===== src/rtl/cp0_unit_pkg.sv =====
// Shared definitions for Coprocessor 0 of the P7 MIPS pipeline.
// Holds CP0 register numbers, SR/Cause bit positions, exception codes,
// the exception handler vector and a word-alignment helper.
package cp0_unit_pkg;

  // CP0 register numbers addressed by mfc0/mtc0
  localparam logic [4:0] CP0_SR    = 5'd12;
  localparam logic [4:0] CP0_CAUSE = 5'd13;
  localparam logic [4:0] CP0_EPC   = 5'd14;
  localparam logic [4:0] CP0_PRID  = 5'd15;

  // SR / Cause field positions
  localparam int SR_IE_BIT    = 0;
  localparam int SR_EXL_BIT   = 1;
  localparam int IP_IM_LO     = 10;
  localparam int CAUSE_BD_BIT = 31;
  localparam int EXC_LO       = 2;

  // Exception codes carried down the pipeline
  localparam logic [4:0] EXC_INT  = 5'd0;
  localparam logic [4:0] EXC_ADEL = 5'd4;
  localparam logic [4:0] EXC_ADES = 5'd5;
  localparam logic [4:0] EXC_RI   = 5'd10;
  localparam logic [4:0] EXC_OV   = 5'd12;

  // Fetch redirect target whenever IntReq is taken
  localparam logic [31:0] HANDLER_VEC = 32'h0000_4180;

  // EPC is always kept on a word boundary
  function automatic logic [31:0] word_align(input logic [31:0] addr);
    return {addr[31:2], 2'b00};
  endfunction

endpackage


===== src/rtl/cp0_unit.sv =====
// Coprocessor 0 attached at the M stage.
// Holds SR, Cause, EPC and PRId and arbitrates hardware interrupts against
// synchronous exceptions coming down the E/M pipeline register.
// Ports:
//   clk, reset (async, active-low)
//   A1        mfc0 read register number       -> DOut (combinational)
//   A2/DIn/WE mtc0 write register/data/enable
//   EXLClr    eret in M stage
//   PC_M, PC_Alt, BD_M, ExcCode_M  M-stage instruction context
//   HWInt     level-sensitive device interrupt lines
//   IntReq    flush pipeline and redirect fetch to the handler
//   EPC       eret return target (bypasses a same-cycle mtc0 EPC)
module cp0_unit
  import cp0_unit_pkg::*;
#(
  parameter logic [31:0] PRID_VALUE = 32'h2021_0007,
  parameter int          HWINT_W    = 6
) (
  input  logic               clk,
  input  logic               reset,
  input  logic [4:0]         A1,
  input  logic [4:0]         A2,
  input  logic [31:0]        DIn,
  input  logic               WE,
  input  logic               EXLClr,
  input  logic [31:0]        PC_M,
  input  logic [31:0]        PC_Alt,
  input  logic               BD_M,
  input  logic [6:2]         ExcCode_M,
  input  logic [HWINT_W+1:2] HWInt,
  output logic               IntReq,
  output logic [31:0]        EPC,
  output logic [31:0]        DOut
);

  logic [HWINT_W-1:0] sr_im;
  logic               sr_exl;
  logic               sr_ie;
  logic               cause_bd;
  logic [HWINT_W-1:0] cause_ip;
  logic [4:0]         cause_exc;
  logic [31:0]        epc_reg;

  logic        int_pend;
  logic        exc_pend;
  logic [31:0] trap_base;
  logic [31:0] trap_epc;
  logic [31:0] sr_value;
  logic [31:0] cause_value;
  logic        wr_sr;
  logic        wr_epc;

  // Interrupt/exception arbitration; held low while reset is asserted
  always_comb begin
    int_pend = (|(HWInt & sr_im)) & sr_ie & ~sr_exl;
    exc_pend = (ExcCode_M != 5'd0) & ~sr_exl;
    IntReq   = reset & (int_pend | exc_pend);
  end

  // A bubble in M has PC 0, so the next older live instruction's PC is used;
  // a delay-slot instruction returns to its branch
  always_comb begin
    trap_base = (PC_M != 32'd0) ? PC_M : PC_Alt;
    trap_epc  = word_align(trap_base - (BD_M ? 32'd4 : 32'd0));
    wr_sr     = WE & (A2 == CP0_SR);
    wr_epc    = WE & (A2 == CP0_EPC);
  end

  // Architectural state; a taken trap discards the flushed mtc0/eret
  always_ff @(posedge clk or negedge reset) begin
    if (!reset) begin
      sr_im     <= '0;
      sr_exl    <= 1'b0;
      sr_ie     <= 1'b0;
      cause_bd  <= 1'b0;
      cause_ip  <= '0;
      cause_exc <= 5'd0;
      epc_reg   <= 32'd0;
    end else begin
      cause_ip <= HWInt;
      if (IntReq) begin
        sr_exl    <= 1'b1;
        cause_bd  <= BD_M;
        cause_exc <= int_pend ? EXC_INT : ExcCode_M;
        epc_reg   <= trap_epc;
      end else begin
        if (wr_sr) begin
          sr_im  <= DIn[IP_IM_LO +: HWINT_W];
          sr_exl <= DIn[SR_EXL_BIT];
          sr_ie  <= DIn[SR_IE_BIT];
        end
        if (wr_epc) begin
          epc_reg <= word_align(DIn);
        end
        // Ordered after the mtc0 SR write so an eret clears EXL last
        if (EXLClr) begin
          sr_exl <= 1'b0;
        end
      end
    end
  end

  // Readback views of SR and Cause with unimplemented bits forced to 0
  always_comb begin
    sr_value                            = 32'd0;
    sr_value[IP_IM_LO +: HWINT_W]       = sr_im;
    sr_value[SR_EXL_BIT]                = sr_exl;
    sr_value[SR_IE_BIT]                 = sr_ie;
    cause_value                         = 32'd0;
    cause_value[CAUSE_BD_BIT]           = cause_bd;
    cause_value[IP_IM_LO +: HWINT_W]    = cause_ip;
    cause_value[EXC_LO +: 5]            = cause_exc;
  end

  // mfc0 returns pre-edge register contents
  always_comb begin
    DOut = 32'd0;
    case (A1)
      CP0_SR:    DOut = sr_value;
      CP0_CAUSE: DOut = cause_value;
      CP0_EPC:   DOut = epc_reg;
      CP0_PRID:  DOut = PRID_VALUE;
      default:   DOut = 32'd0;
    endcase
  end

  // Forward a same-cycle mtc0 EPC so a following eret sees the new target
  always_comb begin
    EPC = wr_epc ? word_align(DIn) : epc_reg;
  end

endmodule

===== config.mk =====
export PLATFORM = ihp-sg13g2
export DESIGN_NAME = cp0_unit
export DESIGN_NICKNAME = d
export VERILOG_FILES = /design/src/rtl/cp0_unit_pkg.sv /design/src/rtl/cp0_unit.sv
export SDC_FILE = /design/constraint.sdc
export NUM_CORES = 1
export LEC_CHECK = 0
export BUFFER_PORTS_ARGS = -buffer_cell sg13g2_buf_2
export CAP_MARGIN = 20
export CORE_MARGIN = 22
export CORE_UTILIZATION = 40
export DETAILED_ROUTE_END_ITERATION = 16
export PLACE_DENSITY = 0.72
export SETUP_SLACK_MARGIN = 0.2
export SYNTH_ARGS = -nofsm -noshare
export SYNTH_HDL_FRONTEND = slang
export SYNTH_SLANG_ARGS = --single-unit

===== constraint.sdc =====
create_clock -name clk -period 3.4 [get_ports clk]
set_input_delay 0.34 -clock clk [delete_from_list [all_inputs] [get_ports clk]]
set_output_delay 0.34 -clock clk [all_outputs]
set_load 0.01 [all_outputs]

==> results of run 1 <==
cell type report:
cell class                      count  area (um^2)
Fill cell                        1055         8810
Sequential cell                    52         2550
Clock buffer                        9          131
Inverter                           20          109
Timing Repair Buffer              221         1940
Clock inverter                      4         21.8
Multi-Input combinational cell    394         4350
per-stage QoR:
step	hold slack, ns	worst slack (ns)	cell area, um^2	std cells
after global routing	0.172	1.31	9090	700
after global placement	0.297	1.36	8940	687
after detailed placement	0.292	1.30	8940	687
after CTS	0.185	1.43	9090	700
after floorplan	0.276	1.85	7360	497
final	0.203	1.41	9090	700
worst max-delay path by stage:
stage / startpoint / end / slack [ns] / cells after the start
6_report: A2[0] / EPC[12] / 1.41 / 8
5_1_grt: A2[0] / EPC[9] / 1.31 / 8
4_1_cts: A2[0] / EPC[9] / 1.43 / 8
3_5_place_dp: PC_M[25] / epc_reg[23] / 1.30 / 9
3_3_place_gp: PC_M[25] / epc_reg[5] / 1.36 / 10
2_1_floorplan: PC_M[8] / epc_reg[12] / 1.85 / 11
cells in the final DEF (no fill, tap or decap), types with 13 or more instances in the layout:
cell      instances
a21oi_1          52
nand3_1          16
buf_2           184
nand2_1          24
inv_1            24
a22oi_1          15
nor3_1           18
mux2_1           52
buf_1            37
o21ai_1          37
nor2_1           51
and2_1           27
a21o_1           13
dfrbpq_1         52
routing by layer:
metal | share of wire (%) | track usage [%]
Metal5 | 0 | 0
Metal2 | 50 | 22.3
Metal4 | 3.6 | 0.300
Metal3 | 46 | 14.3
critical path: stages:
cell and delay (ns):
buf_2 0.06, nor2_1 0.05, and4_1 0.17, nand2_1 0.24, buf_1 0.23, buf_1 0.24, mux2_1 0.21, buf_2 0.10
power by group:
| part | internal [mW] | total, mW | switching (mW) |
|---|---|---|---|
| sequential | 0.961 | 1.01 | 0.0450 |
| combinational | 0.193 | 0.399 | 0.206 |
| clock | 0.101 | 0.233 | 0.131 |
kinds of logic after synthesis:
logic type | count (synthesis)
simple gates | 202
compound gates | 124
mux | 52
flops | 52
buf+inv | 51
xor+xnor | 16
==> metrics.txt, run 1 <==
# TYPE chip_impl_metric gauge
chip_impl_info{name="run_status",value="complete, no violations"} 1
chip_impl_metric{name="cts_setup_buffers",unit=""} 0
chip_impl_metric{name="drt_pass1_iterations",unit=""} 4
chip_impl_info{name="synth_commonest_cells",value="52 x a21oi_1, 52 x dfrbpq_1, 52 x mux2_1, 51 x nor2_1, 37 x o21ai_1"} 1
chip_impl_info{name="type_of_the_setup_path_with_the_least_slack",value="in2out"} 1
chip_impl_info{name="largest_family_of_logic_cells_by_synthesized_area",value="simple AND/OR/NAND/NOR gates"} 1
chip_impl_metric{name="ctsLongestPathBuffers",unit=""} 2
chip_impl_metric{name="detailroute.wirelength.metal4",unit="um"} 798
chip_impl_metric{name="antenna_left",unit=""} 0
chip_impl_info{name="min_delay_endpoint",value="cause_ip[1]"} 1
chip_impl_metric{name="grt_max_degree",unit=""} 9
chip_impl_info{name="hp-class",value="in2reg"} 1
chip_impl_metric{name="setup_tns",unit="ns"} 0
chip_impl_metric{name="drcViolationCount",unit=""} 0
chip_impl_metric{name="dp_hpwl",unit="um"} 19200
chip_impl_info{name="rr_endpoint",value="epc_reg[26]"} 1
chip_impl_metric{name="rows",unit=""} 35
chip_impl_metric{name="grt_pass1_vias",unit=""} 4535
chip_impl_info{name="regToRegStartpoint",value="sr_im[5]"} 1
chip_impl_metric{name="yosys.area_share.xor_xnor",unit="%"} 3.16
chip_impl_metric{name="htreeDepth",unit=""} 3
chip_impl_metric{name="tapCellCount",unit=""} 0
chip_impl_metric{name="cp_data_required_time",unit="ns"} 3.06
chip_impl_metric{name="num_antenna_cells",unit=""} 0
chip_impl_metric{name="placeableCoreArea",unit="um^2"} 17900
chip_impl_metric{name="synth_sequential_area_ratio",unit="%"} 34.6
chip_impl_metric{name="drtIter0Drc",unit=""} 266
chip_impl_metric{name="netlist-cell-type-count",unit=""} 36
chip_impl_metric{name="finish.net_count",unit=""} 820
chip_impl_metric{name="hold_violations",unit=""} 0
chip_impl_metric{name="yosys_register_bits",unit=""} 52
chip_impl_metric{name="io-pin-count",unit=""} 187
chip_impl_metric{name="rrSetupSlack",unit="ns"} 1.64
chip_impl_metric{name="routedLengthmetal2",unit="um"} 11200
chip_impl_metric{name="vias_per_cell",unit=""} 6.37
chip_impl_metric{name="fmaxAchievable",unit="GHz"} 0.502
chip_impl_metric{name="final.min_clock_period",unit="ns"} 1.99
chip_impl_metric{name="buffer_ports.inserted",unit=""} 184
chip_impl_metric{name="finClkSkew",unit="ns"} 0.00719
chip_impl_metric{name="clock_latency",unit="ns"} 0.23
chip_impl_metric{name="largest_register_ffs",unit=""} 32
chip_impl_metric{name="finalCritPeriodShare",unit="%"} 58.6
chip_impl_metric{name="final_layout_size_suffix_gt1_share",unit="%"} 29.7
chip_impl_metric{name="syn2layout_area_growth",unit="%"} 23.5
chip_impl_metric{name="numClockSinks",unit=""} 52
chip_impl_metric{name="power.static_leakage",unit="nW"} 599
chip_impl_metric{name="routed-via-count",unit=""} 4458
chip_impl_metric{name="report.power.total",unit="mW"} 1.64
chip_impl_info{name="startpoint_of_the_worst_hold_path",value="HWInt[3]"} 1
chip_impl_metric{name="post_cts.resized_instances",unit=""} 0
chip_impl_metric{name="place.gp.congestion",unit=""} 0.564
chip_impl_metric{name="tightestPinTransition",unit="ns"} 0.365
chip_impl_metric{name="number_of_cts_inserted_buffers",unit=""} 9
chip_impl_metric{name="groute.usage.overall",unit="%"} 8.99
chip_impl_metric{name="mappedNetlistNets",unit=""} 619
chip_impl_metric{name="power_per_cell_area",unit="nW/um^2"} 180
chip_impl_metric{name="worst-endpoint-arrival",unit="ns"} 1.65
chip_impl_info{name="crit_path_end_kind",value="output pin"} 1
chip_impl_metric{name="antenna_found_initial",unit=""} 0
chip_impl_metric{name="floorplan.initialDensity",unit="%"} 41.1
chip_impl_metric{name="vertical_extent_of_the_die",unit="um"} 180
chip_impl_metric{name="die-area",unit="um^2"} 32300
chip_impl_metric{name="grt-ovfl-total",unit=""} 0
chip_impl_metric{name="synth-simple-area-share",unit="%"} 26.3
chip_impl_metric{name="post_synth_instance_area",unit="um^2"} 7360
chip_impl_info{name="ctsRootBufferMaster",value="buf_4"} 1
chip_impl_metric{name="worst_r2r_path_depth",unit=""} 10
chip_impl_metric{name="whs_path_depth",unit=""} 1
chip_impl_metric{name="cts-hold-fix-buffers",unit=""} 0
chip_impl_info{name="netlist_top_cells_area",value="dfrbpq_1 35%, mux2_1 13%, a21oi_1 6.4%"} 1
chip_impl_metric{name="mean_instance_size_in_the_synthesized_netlist",unit="um^2"} 14.8
chip_impl_info{name="synth_top_flop_cell",value="dfrbpq_1"} 1
chip_impl_metric{name="grt_first_pass_wirelength",unit="um"} 32100
chip_impl_metric{name="netlist.area_leader.share",unit="%"} 34.6
chip_impl_metric{name="synth.area.mux_share",unit="%"} 12.8
chip_impl_metric{name="wl_metal3",unit="um"} 10200
chip_impl_info{name="cp-start-kind",value="input port"} 1
chip_impl_info{name="cts_tree",value="done"} 1
chip_impl_metric{name="finalMaxSlewViolations",unit=""} 0
chip_impl_metric{name="die_extent_in_x",unit="um"} 180
chip_impl_metric{name="wl_per_cell",unit="um"} 31.7
chip_impl_info{name="synthDominantAreaCellType",value="dfrbpq_1"} 1
chip_impl_metric{name="clock_transition_at_the_registers_of_the_reported_paths",unit="ns"} 0.05
chip_impl_metric{name="number_of_warnings_reported_in_the_yosys_synthesis_log",unit=""} 1
chip_impl_metric{name="worst_ir_drop_vdd",unit="uV"} 3300
chip_impl_metric{name="slew_headroom",unit="%"} 85.5
chip_impl_metric{name="syn-instance-count",unit=""} 497
chip_impl_metric{name="routed_wl",unit="um"} 22200
chip_impl_info{name="rsz0062_at_grt",value="false"} 1
chip_impl_metric{name="fin_util",unit="%"} 50.8
chip_impl_metric{name="maxCapViolCount",unit=""} 0
chip_impl_metric{name="critical_path_peak_fanout",unit=""} 8
chip_impl_metric{name="setup-violations-final",unit=""} 0
chip_impl_metric{name="synthesized_area_fraction_occupied_by_ao_oa_aoi_and_oai_cells",unit="%"} 16.8
chip_impl_metric{name="drv_fanout",unit=""} 0
No activity file was read; power rests on OpenSTA's default activity.
==> inputs of run 2 (changes only) <==
--- a/config.mk
+++ b/config.mk
@@ -10,7 +10,7 @@
 export CORE_MARGIN = 22
 export CORE_UTILIZATION = 40
 export DETAILED_ROUTE_END_ITERATION = 16
-export PLACE_DENSITY = 0.72
+export PLACE_DENSITY = 0.75
 export SETUP_SLACK_MARGIN = 0.2
 export SYNTH_ARGS = -nofsm -noshare
 export SYNTH_HDL_FRONTEND = slang
==> constraint.sdc (replaced) <==
create_clock -name clk -period 1.63 [get_ports clk]
set_input_delay 0.163 -clock clk [delete_from_list [all_inputs] [get_ports clk]]
set_output_delay 0.163 -clock clk [all_outputs]
set_load 0.01 [all_outputs]
==> run 2 against run 1 <==
Compared with the run above:
- largest cell class unchanged
- non-clock buffer count rose by 40
- sequential power rose by 110%
- clock power rose by 110%
==> metrics.txt, run 2 (synthesis gave the netlist of run 1 again) <==
# TYPE chip_impl_metric gauge
chip_impl_info{name="final_common_cell",value="buf_2"} 1
chip_impl_metric{name="power_per_cell_area",unit="nW/um^2"} 362
chip_impl_metric{name="drt_pass1_iterations",unit=""} 5
chip_impl_metric{name="antenna_found_initial",unit=""} 0
chip_impl_metric{name="die_extent_in_x",unit="um"} 180
chip_impl_info{name="rsz0062_at_grt",value="true"} 1
chip_impl_metric{name="antenna_left",unit=""} 0
chip_impl_metric{name="fill_cell_instance_count_of_the_final_layout",unit=""} 1042
chip_impl_metric{name="floorplan.initialDensity",unit="%"} 41.1
chip_impl_metric{name="num_antenna_cells",unit=""} 0
chip_impl_metric{name="place.gp.congestion",unit=""} 0.552
chip_impl_metric{name="tapCellCount",unit=""} 0
chip_impl_metric{name="routedLengthmetal2",unit="um"} 11200
chip_impl_metric{name="rows",unit=""} 35
chip_impl_metric{name="wl_metal3",unit="um"} 10200
chip_impl_metric{name="slew_headroom",unit="%"} 90.3
chip_impl_info{name="type_of_the_setup_path_with_the_least_slack",value="reg2reg"} 1
chip_impl_metric{name="finish.net_count",unit=""} 860
chip_impl_metric{name="multiInputGateArea",unit="um^2"} 4370
chip_impl_metric{name="worst_ir_drop_vdd",unit="uV"} 31400
chip_impl_metric{name="power_report.internal_total",unit="mW"} 2.65
chip_impl_metric{name="detailroute.wirelength.metal4",unit="um"} 689
chip_impl_metric{name="syn2layout_area_growth",unit="%"} 30.1
chip_impl_metric{name="setup-violations-final",unit=""} 0
chip_impl_metric{name="setup_tns",unit="ns"} 0
chip_impl_metric{name="swShare",unit="%"} 23.5
chip_impl_metric{name="maxCapViolCount",unit=""} 0
chip_impl_metric{name="drcViolationCount",unit=""} 0
chip_impl_metric{name="switching_power",unit="mW"} 0.813
chip_impl_metric{name="final_layout_size_suffix_gt1_share",unit="%"} 32.0
chip_impl_metric{name="ctsLongestPathBuffers",unit=""} 2
chip_impl_info{name="run_status",value="complete, no violations"} 1
chip_impl_metric{name="report.power.total",unit="mW"} 3.47
chip_impl_metric{name="grt_first_pass_wirelength",unit="um"} 31900
chip_impl_metric{name="grt_pass1_vias",unit=""} 4533
chip_impl_metric{name="power.static_leakage",unit="nW"} 577
chip_impl_metric{name="io-pin-count",unit=""} 187
chip_impl_metric{name="finalMaxSlewViolations",unit=""} 0
chip_impl_metric{name="hold_violations",unit=""} 0
chip_impl_metric{name="dp_hpwl",unit="um"} 19100
chip_impl_metric{name="critical_path_peak_fanout",unit=""} 5
chip_impl_metric{name="clock_transition_at_the_registers_of_the_reported_paths",unit="ns"} 0.05
chip_impl_metric{name="final.min_clock_period",unit="ns"} 1.35
chip_impl_metric{name="grt_max_degree",unit=""} 9
chip_impl_metric{name="routed_wl",unit="um"} 22100
chip_impl_metric{name="htreeDepth",unit=""} 3
chip_impl_info{name="cp-start-kind",value="flip-flop"} 1
chip_impl_info{name="hp-class",value="in2reg"} 1
chip_impl_metric{name="numClockSinks",unit=""} 52
chip_impl_metric{name="seq_area",unit="um^2"} 2560
chip_impl_metric{name="sequential_power_share",unit="%"} 60.8
chip_impl_metric{name="largest_register_ffs",unit=""} 32
chip_impl_metric{name="routed-via-count",unit=""} 4463
chip_impl_metric{name="vertical_extent_of_the_die",unit="um"} 180
chip_impl_metric{name="die-area",unit="um^2"} 32300
chip_impl_info{name="ctsRootBufferMaster",value="buf_4"} 1
chip_impl_metric{name="placeableCoreArea",unit="um^2"} 17900
chip_impl_metric{name="cp_data_required_time",unit="ns"} 1.73
chip_impl_metric{name="vias_per_cell",unit=""} 6.03
chip_impl_metric{name="worst-endpoint-arrival",unit="ns"} 1.45
chip_impl_info{name="crit_path_end_kind",value="flip-flop"} 1
chip_impl_metric{name="buffer_ports.inserted",unit=""} 184
chip_impl_metric{name="finalCritPeriodShare",unit="%"} 83.0
chip_impl_info{name="cts_tree",value="done"} 1
chip_impl_metric{name="clock_power_share",unit="%"} 13.9
chip_impl_metric{name="fin_util",unit="%"} 53.5
chip_impl_metric{name="grt-ovfl-total",unit=""} 0
chip_impl_info{name="most-common-layout-cells",value="193 x buf_2, 55 x buf_1, 52 x mux2_1, 52 x a21oi_1, 51 x nor2_1"} 1
chip_impl_metric{name="comb_power_share",unit="%"} 25.3
chip_impl_metric{name="clock_latency",unit="ns"} 0.24
chip_impl_metric{name="drv_fanout",unit=""} 0
chip_impl_metric{name="number_of_cts_inserted_buffers",unit=""} 9
chip_impl_metric{name="groute.usage.overall",unit="%"} 8.88
chip_impl_metric{name="fmaxAchievable",unit="GHz"} 0.739
chip_impl_metric{name="wl_per_cell",unit="um"} 29.9
chip_impl_metric{name="drtIter0Drc",unit=""} 248
chip_impl_metric{name="tightestPinTransition",unit="ns"} 0.242
chip_impl_metric{name="finClkSkew",unit="ns"} 0.00391
==> run 2: cell count changes in the layout (fill, tap and decap cells not counted), moves of 4 or more <==
| cell | change |
|---|---|
| buf_1 | +18 |
| buf_2 | +9 |
| buf_4 | +4 |
| buf_8 | +4 |
| dfrbpq_1 | -5 |
| dfrbpq_2 | +5 |
| dlygate4sd3_1 | +5 |
==> run 2: power by group through the flow <==
stage / sequential, mW / combinational, mW / clock (mW)
5_1_grt: 2.12 / 0.954 / 0.533
3_3_place_gp: 2.11 / 0.823 / 0
2_1_floorplan: 2.08 / 0.434 / 0
3_5_place_dp: 2.12 / 0.836 / 0
4_1_cts: 2.10 / 0.850 / 0.485
6_report: 2.11 / 0.876 / 0.483
==> run 2: final timing paths <==
kind	to	depth (start not counted)	slack, ns	startpoint
max	cause_exc[2]	12	0.28	sr_im[1]
min	cause_ip[5]	1	0.02	HWInt[7]
max reg2reg	cause_exc[2]	12	0.28	sr_im[1]
min reg2reg	cause_exc[4]	2	0.31	cause_exc[4]
max in group asynchronous	epc_reg[27]	4	0.77	reset
min in group asynchronous	cause_ip[3]	1	0.14	reset
==> run 2: final cells by class <==
class	instances	area share [%]
Clock buffer	9	1.36
Inverter	20	1.16
Clock inverter	4	0.227
Sequential cell	52	26.7
Timing Repair Buffer	261	24.9
Multi-Input combinational cell	394	45.7
==> run 2: what timing repair did <==
action	4_1_cts	5_1_grt
endpoints found under the hold margin	0	5
setup endpoints to repair	7	16
resized for setup	4	13
pin swaps	2	4
hold buffers	0	5
setup buffers	2	6
==> run 2: critical path, stage by stage (launching register included) <==
cell and delay (ns):
dfrbpq_2 0.20, a22oi_1 0.09, nand3_1 0.17, nand2_2 0.07, buf_1 0.08, buf_1 0.07, buf_1 0.06, buf_1 0.07
buf_1 0.07, buf_1 0.06, buf_1 0.12, nand3_1 0.10, o21ai_1 0.06
==> run 2: per-stage QoR <==
step | hold WS (ns) | cell area, um^2 | cells | setup slack (ns)
after global placement | 0.261 | 9220 | 714 | 0.0436
after CTS | 0.0107 | 9400 | 729 | 0.227
after detailed placement | 0.261 | 9220 | 714 | 0.0147
after global routing | 0.00465 | 9580 | 740 | 0.187
final | 0.0232 | 9580 | 740 | 0.276
after floorplan | 0.195 | 7360 | 497 | 0.254
==> run 2: routing by layer <==
layer | part of all wire, % | GRT usage [%]
Metal5 | 0 | 0
Metal4 | 3.1 | 0.114
Metal3 | 46 | 14.4
Metal2 | 51 | 21.9
==> inputs of run 3 (changes only) <==
--- a/config.mk
+++ b/config.mk
@@ -5,12 +5,13 @@
 export SDC_FILE = /design/constraint.sdc
 export NUM_CORES = 1
 export LEC_CHECK = 0
+export ABC_AREA = 1
 export BUFFER_PORTS_ARGS = -buffer_cell sg13g2_buf_2
 export CAP_MARGIN = 20
 export CORE_MARGIN = 22
 export CORE_UTILIZATION = 40
 export DETAILED_ROUTE_END_ITERATION = 16
-export PLACE_DENSITY = 0.75
+export PLACE_DENSITY = 0.77
 export SETUP_SLACK_MARGIN = 0.2
 export SYNTH_ARGS = -nofsm -noshare
 export SYNTH_HDL_FRONTEND = slang
==> constraint.sdc (replaced) <==
create_clock -name clk -period 1.2 [get_ports clk]
set_input_delay 0.12 -clock clk [delete_from_list [all_inputs] [get_ports clk]]
set_output_delay 0.12 -clock clk [all_outputs]
set_load 0.01 [all_outputs]
==> run 3 against run 2 <==
Compared with the run above:
- the flow now finishes with violations (setup timing)
- non-clock buffer count increased by 171
- synthesized area decreased by 12%
- clock skew increased by 0.0050 ns
- via count increased by 17%
- clock power increased by 43%
- combinational power increased by 110%
- sequential share of layout area decreased by 5.5 points
- die area decreased by 9.3%
- power increased by 54%
- largest power group unchanged
- register-to-register slack got worse by 0.50 ns
==> metrics.txt, run 3 <==
# TYPE chip_impl_metric gauge
chip_impl_metric{name="syn-instance-count",unit=""} 521
chip_impl_metric{name="fmaxAchievable",unit="GHz"} 0.589
chip_impl_metric{name="netlist-cell-type-count",unit=""} 29
chip_impl_metric{name="tapCellCount",unit=""} 0
chip_impl_metric{name="drtIter0Drc",unit=""} 332
chip_impl_metric{name="worst_ir_drop_vdd",unit="uV"} 11500
chip_impl_metric{name="place.gp.congestion",unit=""} 0.578
chip_impl_metric{name="number_of_warnings_reported_in_the_yosys_synthesis_log",unit=""} 1
chip_impl_info{name="hp-class",value="in2reg"} 1
chip_impl_metric{name="groute.layer.metal3.usage",unit="%"} 15.7
chip_impl_info{name="crit_path_end_kind",value="flip-flop"} 1
chip_impl_metric{name="yosys_register_bits",unit=""} 52
chip_impl_info{name="final_common_cell",value="buf_2"} 1
chip_impl_metric{name="syn2layout_area_growth",unit="%"} 85.9
chip_impl_metric{name="report.power.total",unit="mW"} 5.35
chip_impl_metric{name="dp_hpwl",unit="um"} 18600
chip_impl_metric{name="num_antenna_cells",unit=""} 0
chip_impl_metric{name="setup_ws",unit="ns"} -0.498
chip_impl_metric{name="fin_util",unit="%"} 76.0
chip_impl_metric{name="drcViolationCount",unit=""} 0
chip_impl_metric{name="htreeDepth",unit=""} 3
chip_impl_info{name="global_route_layer_with_the_greatest_usage",value="Metal2"} 1
chip_impl_metric{name="antenna_left",unit=""} 0
chip_impl_metric{name="setup_tns",unit="ns"} -11.66
chip_impl_metric{name="hold_violations",unit=""} 0
chip_impl_info{name="synthDominantAreaCellType",value="dfrbpq_1"} 1
chip_impl_metric{name="comb_power_share",unit="%"} 34.7
chip_impl_metric{name="power.static_leakage",unit="nW"} 361
chip_impl_metric{name="rrSetupSlack",unit="ns"} -0.22
chip_impl_metric{name="placeableCoreArea",unit="um^2"} 15800
chip_impl_metric{name="sequential_power_share",unit="%"} 52.3
chip_impl_metric{name="vertical_extent_of_the_die",unit="um"} 171
chip_impl_info{name="yosys.cell_count.top_type",value="nor2_1"} 1
chip_impl_metric{name="io-pin-count",unit=""} 187
chip_impl_metric{name="worst-endpoint-arrival",unit="ns"} 1.81
chip_impl_metric{name="routedLengthmetal2",unit="um"} 13400
chip_impl_metric{name="clock_power_share",unit="%"} 13.0
chip_impl_metric{name="drt_pass1_iterations",unit=""} 5
chip_impl_metric{name="buffer_ports.inserted",unit=""} 184
chip_impl_metric{name="finClkSkew",unit="ns"} 0.00889
chip_impl_info{name="run_status",value="complete, but fails checks"} 1
chip_impl_metric{name="metal4_usage",unit="%"} 0.548
chip_impl_metric{name="layoutNonFillerInstCount",unit=""} 944
chip_impl_metric{name="fill_cell_instance_count_of_the_final_layout",unit=""} 680
chip_impl_metric{name="power_per_cell_area",unit="nW/um^2"} 445
chip_impl_metric{name="vias_per_cell",unit=""} 5.53
chip_impl_metric{name="die_extent_in_x",unit="um"} 171
chip_impl_info{name="netlist_top_cells_area",value="dfrbpq_1 39%, a21oi_1 12%, nor2_1 10%"} 1
chip_impl_metric{name="largest_register_ffs",unit=""} 32
chip_impl_metric{name="groute.usage.overall",unit="%"} 10.6
chip_impl_metric{name="place_inst",unit=""} 835
chip_impl_metric{name="swShare",unit="%"} 25.6
chip_impl_metric{name="grt-ovfl-total",unit=""} 0
chip_impl_metric{name="final.min_clock_period",unit="ns"} 1.70
chip_impl_metric{name="mappedNetlistNets",unit=""} 643
chip_impl_metric{name="cp_data_required_time",unit="ns"} 1.31
chip_impl_metric{name="critical_path_peak_fanout",unit=""} 5
chip_impl_metric{name="routed_wl",unit="um"} 24900
chip_impl_info{name="ctsRootBufferMaster",value="buf_4"} 1
chip_impl_info{name="synth_commonest_cells",value="89 x nor2_1, 82 x a21oi_1, 82 x nand2_1, 65 x inv_1, 52 x dfrbpq_1"} 1
chip_impl_metric{name="clock_transition_at_the_registers_of_the_reported_paths",unit="ns"} 0.05
chip_impl_metric{name="antenna_found_initial",unit=""} 0
chip_impl_info{name="type_of_the_setup_path_with_the_least_slack",value="in2reg"} 1
chip_impl_info{name="violations_in_the_final_reports",value="setup timing"} 1
chip_impl_metric{name="maxCapViolCount",unit=""} 0
chip_impl_metric{name="wl_per_cell",unit="um"} 26.4
chip_impl_info{name="regToRegStartpoint",value="sr_im[2]"} 1
chip_impl_metric{name="finish.net_count",unit=""} 1064
chip_impl_metric{name="grt_max_degree",unit=""} 9
chip_impl_metric{name="mean_instance_size_in_the_synthesized_netlist",unit="um^2"} 12.4
chip_impl_metric{name="detailroute.wirelength.metal4",unit="um"} 1720
chip_impl_info{name="cts_tree",value="done"} 1
chip_impl_metric{name="globalRoutemetal2Util",unit="%"} 27.5
chip_impl_metric{name="power_report.internal_total",unit="mW"} 3.98
chip_impl_metric{name="numClockSinks",unit=""} 52
chip_impl_info{name="synth_top_flop_cell",value="dfrbpq_1"} 1
chip_impl_metric{name="switching_power",unit="mW"} 1.37
chip_impl_metric{name="tightestPinTransition",unit="ns"} 0.353
chip_impl_metric{name="number_of_cts_inserted_buffers",unit=""} 9
chip_impl_metric{name="finalCritPeriodShare",unit="%"} 142
chip_impl_metric{name="post_synth_instance_area",unit="um^2"} 6460
chip_impl_metric{name="wl_metal3",unit="um"} 9790
chip_impl_metric{name="rows",unit=""} 33
chip_impl_info{name="rsz0062_at_grt",value="true"} 1
chip_impl_metric{name="setup-violations-final",unit=""} 47
chip_impl_metric{name="routed-via-count",unit=""} 5223
chip_impl_metric{name="floorplan.initialDensity",unit="%"} 40.9
chip_impl_info{name="rr_endpoint",value="cause_exc[1]"} 1
chip_impl_metric{name="final_layout_size_suffix_gt1_share",unit="%"} 44.3
chip_impl_metric{name="whs_path_depth",unit=""} 2
chip_impl_info{name="min_delay_endpoint",value="sr_exl"} 1
chip_impl_info{name="cp-start-kind",value="input port"} 1
chip_impl_metric{name="clock_latency",unit="ns"} 0.24
chip_impl_metric{name="drv_fanout",unit=""} 0
chip_impl_info{name="startpoint_of_the_worst_hold_path",value="EXLClr"} 1
chip_impl_info{name="most-common-layout-cells",value="190 x buf_2, 180 x buf_1, 63 x nand2_1"} 1
chip_impl_metric{name="netlist.area_leader.share",unit="%"} 39.4
chip_impl_metric{name="grt_first_pass_wirelength",unit="um"} 34500
chip_impl_metric{name="synth_sequential_area_ratio",unit="%"} 39.4
chip_impl_metric{name="ctsLongestPathBuffers",unit=""} 2
chip_impl_metric{name="die-area",unit="um^2"} 29300
chip_impl_metric{name="worst_r2r_path_depth",unit=""} 16
chip_impl_metric{name="preCtsSetupSlack",unit="ns"} -0.749
chip_impl_metric{name="slew_headroom",unit="%"} 85.9
chip_impl_metric{name="grt_pass1_vias",unit=""} 5025
chip_impl_metric{name="finalMaxSlewViolations",unit=""} 0
run 3: changes by cell type in the layout (fill, tap and decap cells not counted), sizes merged, moves of 15 or more:
cell	change
nor2	+45
a21oi	+31
mux2	-46
nor4	-15
and2	-26
buf	+170
nand2	+67
inv	+46
run 3: worst max-delay path, cell delays in order:
cell	delay [ns]
buf_16	0.06
nor2_2	0.06
nand2_2	0.07
nor2_2	0.08
nand2_2	0.07
nor2_2	0.13
nand2_2	0.09
buf_1	0.08
buf_1	0.06
buf_1	0.06
buf_1	0.07
buf_1	0.06
buf_1	0.06
buf_1	0.06
buf_1	0.06
buf_1	0.06
buf_1	0.07
buf_1	0.06
buf_1	0.06
buf_1	0.07
buf_1	0.06
buf_1	0.07
a21oi_2	0.07
nor2b_2	0.04
o21ai_1	0.07
run 3: metal layers:
| metal | vias up | share of wire [%] |
|---|---|---|
| Metal1 | 2569 | - |
| Metal2 | 2386 | 54 |
| Metal3 | 266 | 39 |
| Metal4 | 2 | 6.9 |
| Metal5 | - | 0.036 |
run 3: final cells by class:
type                       count  area [um^2]  share of cell area [%]
clock buffer                   9          131                    1.09
clock inverter                 4         21.8                   0.181
inverter                      66          406                    3.38
multi-input combinational    381         3940                    32.7
sequential                    52         2550                    21.2
timing repair buffer         432         4980                    41.4
run 3: worst max path at each step:
stage | start | end | slack (ns) | cells after the start
2_1_floorplan | PC_M[18] | epc_reg[27] | -0.64 | 17
3_3_place_gp | PC_M[30] | epc_reg[30] | -0.61 | 17
3_5_place_dp | PC_M[30] | epc_reg[28] | -0.75 | 18
4_1_cts | PC_M[30] | epc_reg[30] | -0.40 | 19
5_1_grt | PC_M[28] | epc_reg[30] | -0.61 | 20
6_report | PC_M[28] | epc_reg[2] | -0.50 | 25
run 3: cells by family (layout without fill, tap and decap cells):
group                     Yosys count  after routing  share of synthesized area (%)
muxes                               6              6                           1.68
xor gates and xnor gates            8              8                           1.80
and+or+nand+nor                   241            241                           30.3
DFF                                52             52                           39.4
buffers and inverters              88            511                           8.20
AOI/OAI and AO/OA                 126            126                           18.6
run 3: repair_timing:
| action | CTS | global route |
|---|---|---|
| setup buffers | 58 | 32 |
| gates resized for setup | 143 | 86 |
| endpoints found under the setup margin | 91 | 106 |
| endpoints found under the hold margin | 6 | 0 |
| hold buffers | 6 | 0 |
| pin swaps | 29 | 40 |
| cloned | 0 | 0 |
run 3: stage by stage:
stage / hold slack (ns) / instance area, um^2
5_1_grt: 0.00896 / 12000
3_5_place_dp: 0.220 / 9310
4_1_cts: 0.0153 / 11100
6_report: 0.0318 / 12000
3_3_place_gp: 0.218 / 9290
2_1_floorplan: 0.152 / 6680
run 3: power by group through the flow:
stage / clock [mW] / sequential [mW] / combinational, mW
final: 0.693 / 2.80 / 1.86
after global routing: 0.759 / 2.82 / 2.01
after CTS: 0.697 / 2.79 / 1.60
after detailed placement: 0 / 2.82 / 1.24
after global placement: 0 / 2.82 / 1.21
after floorplan: 0 / 2.81 / 0.611
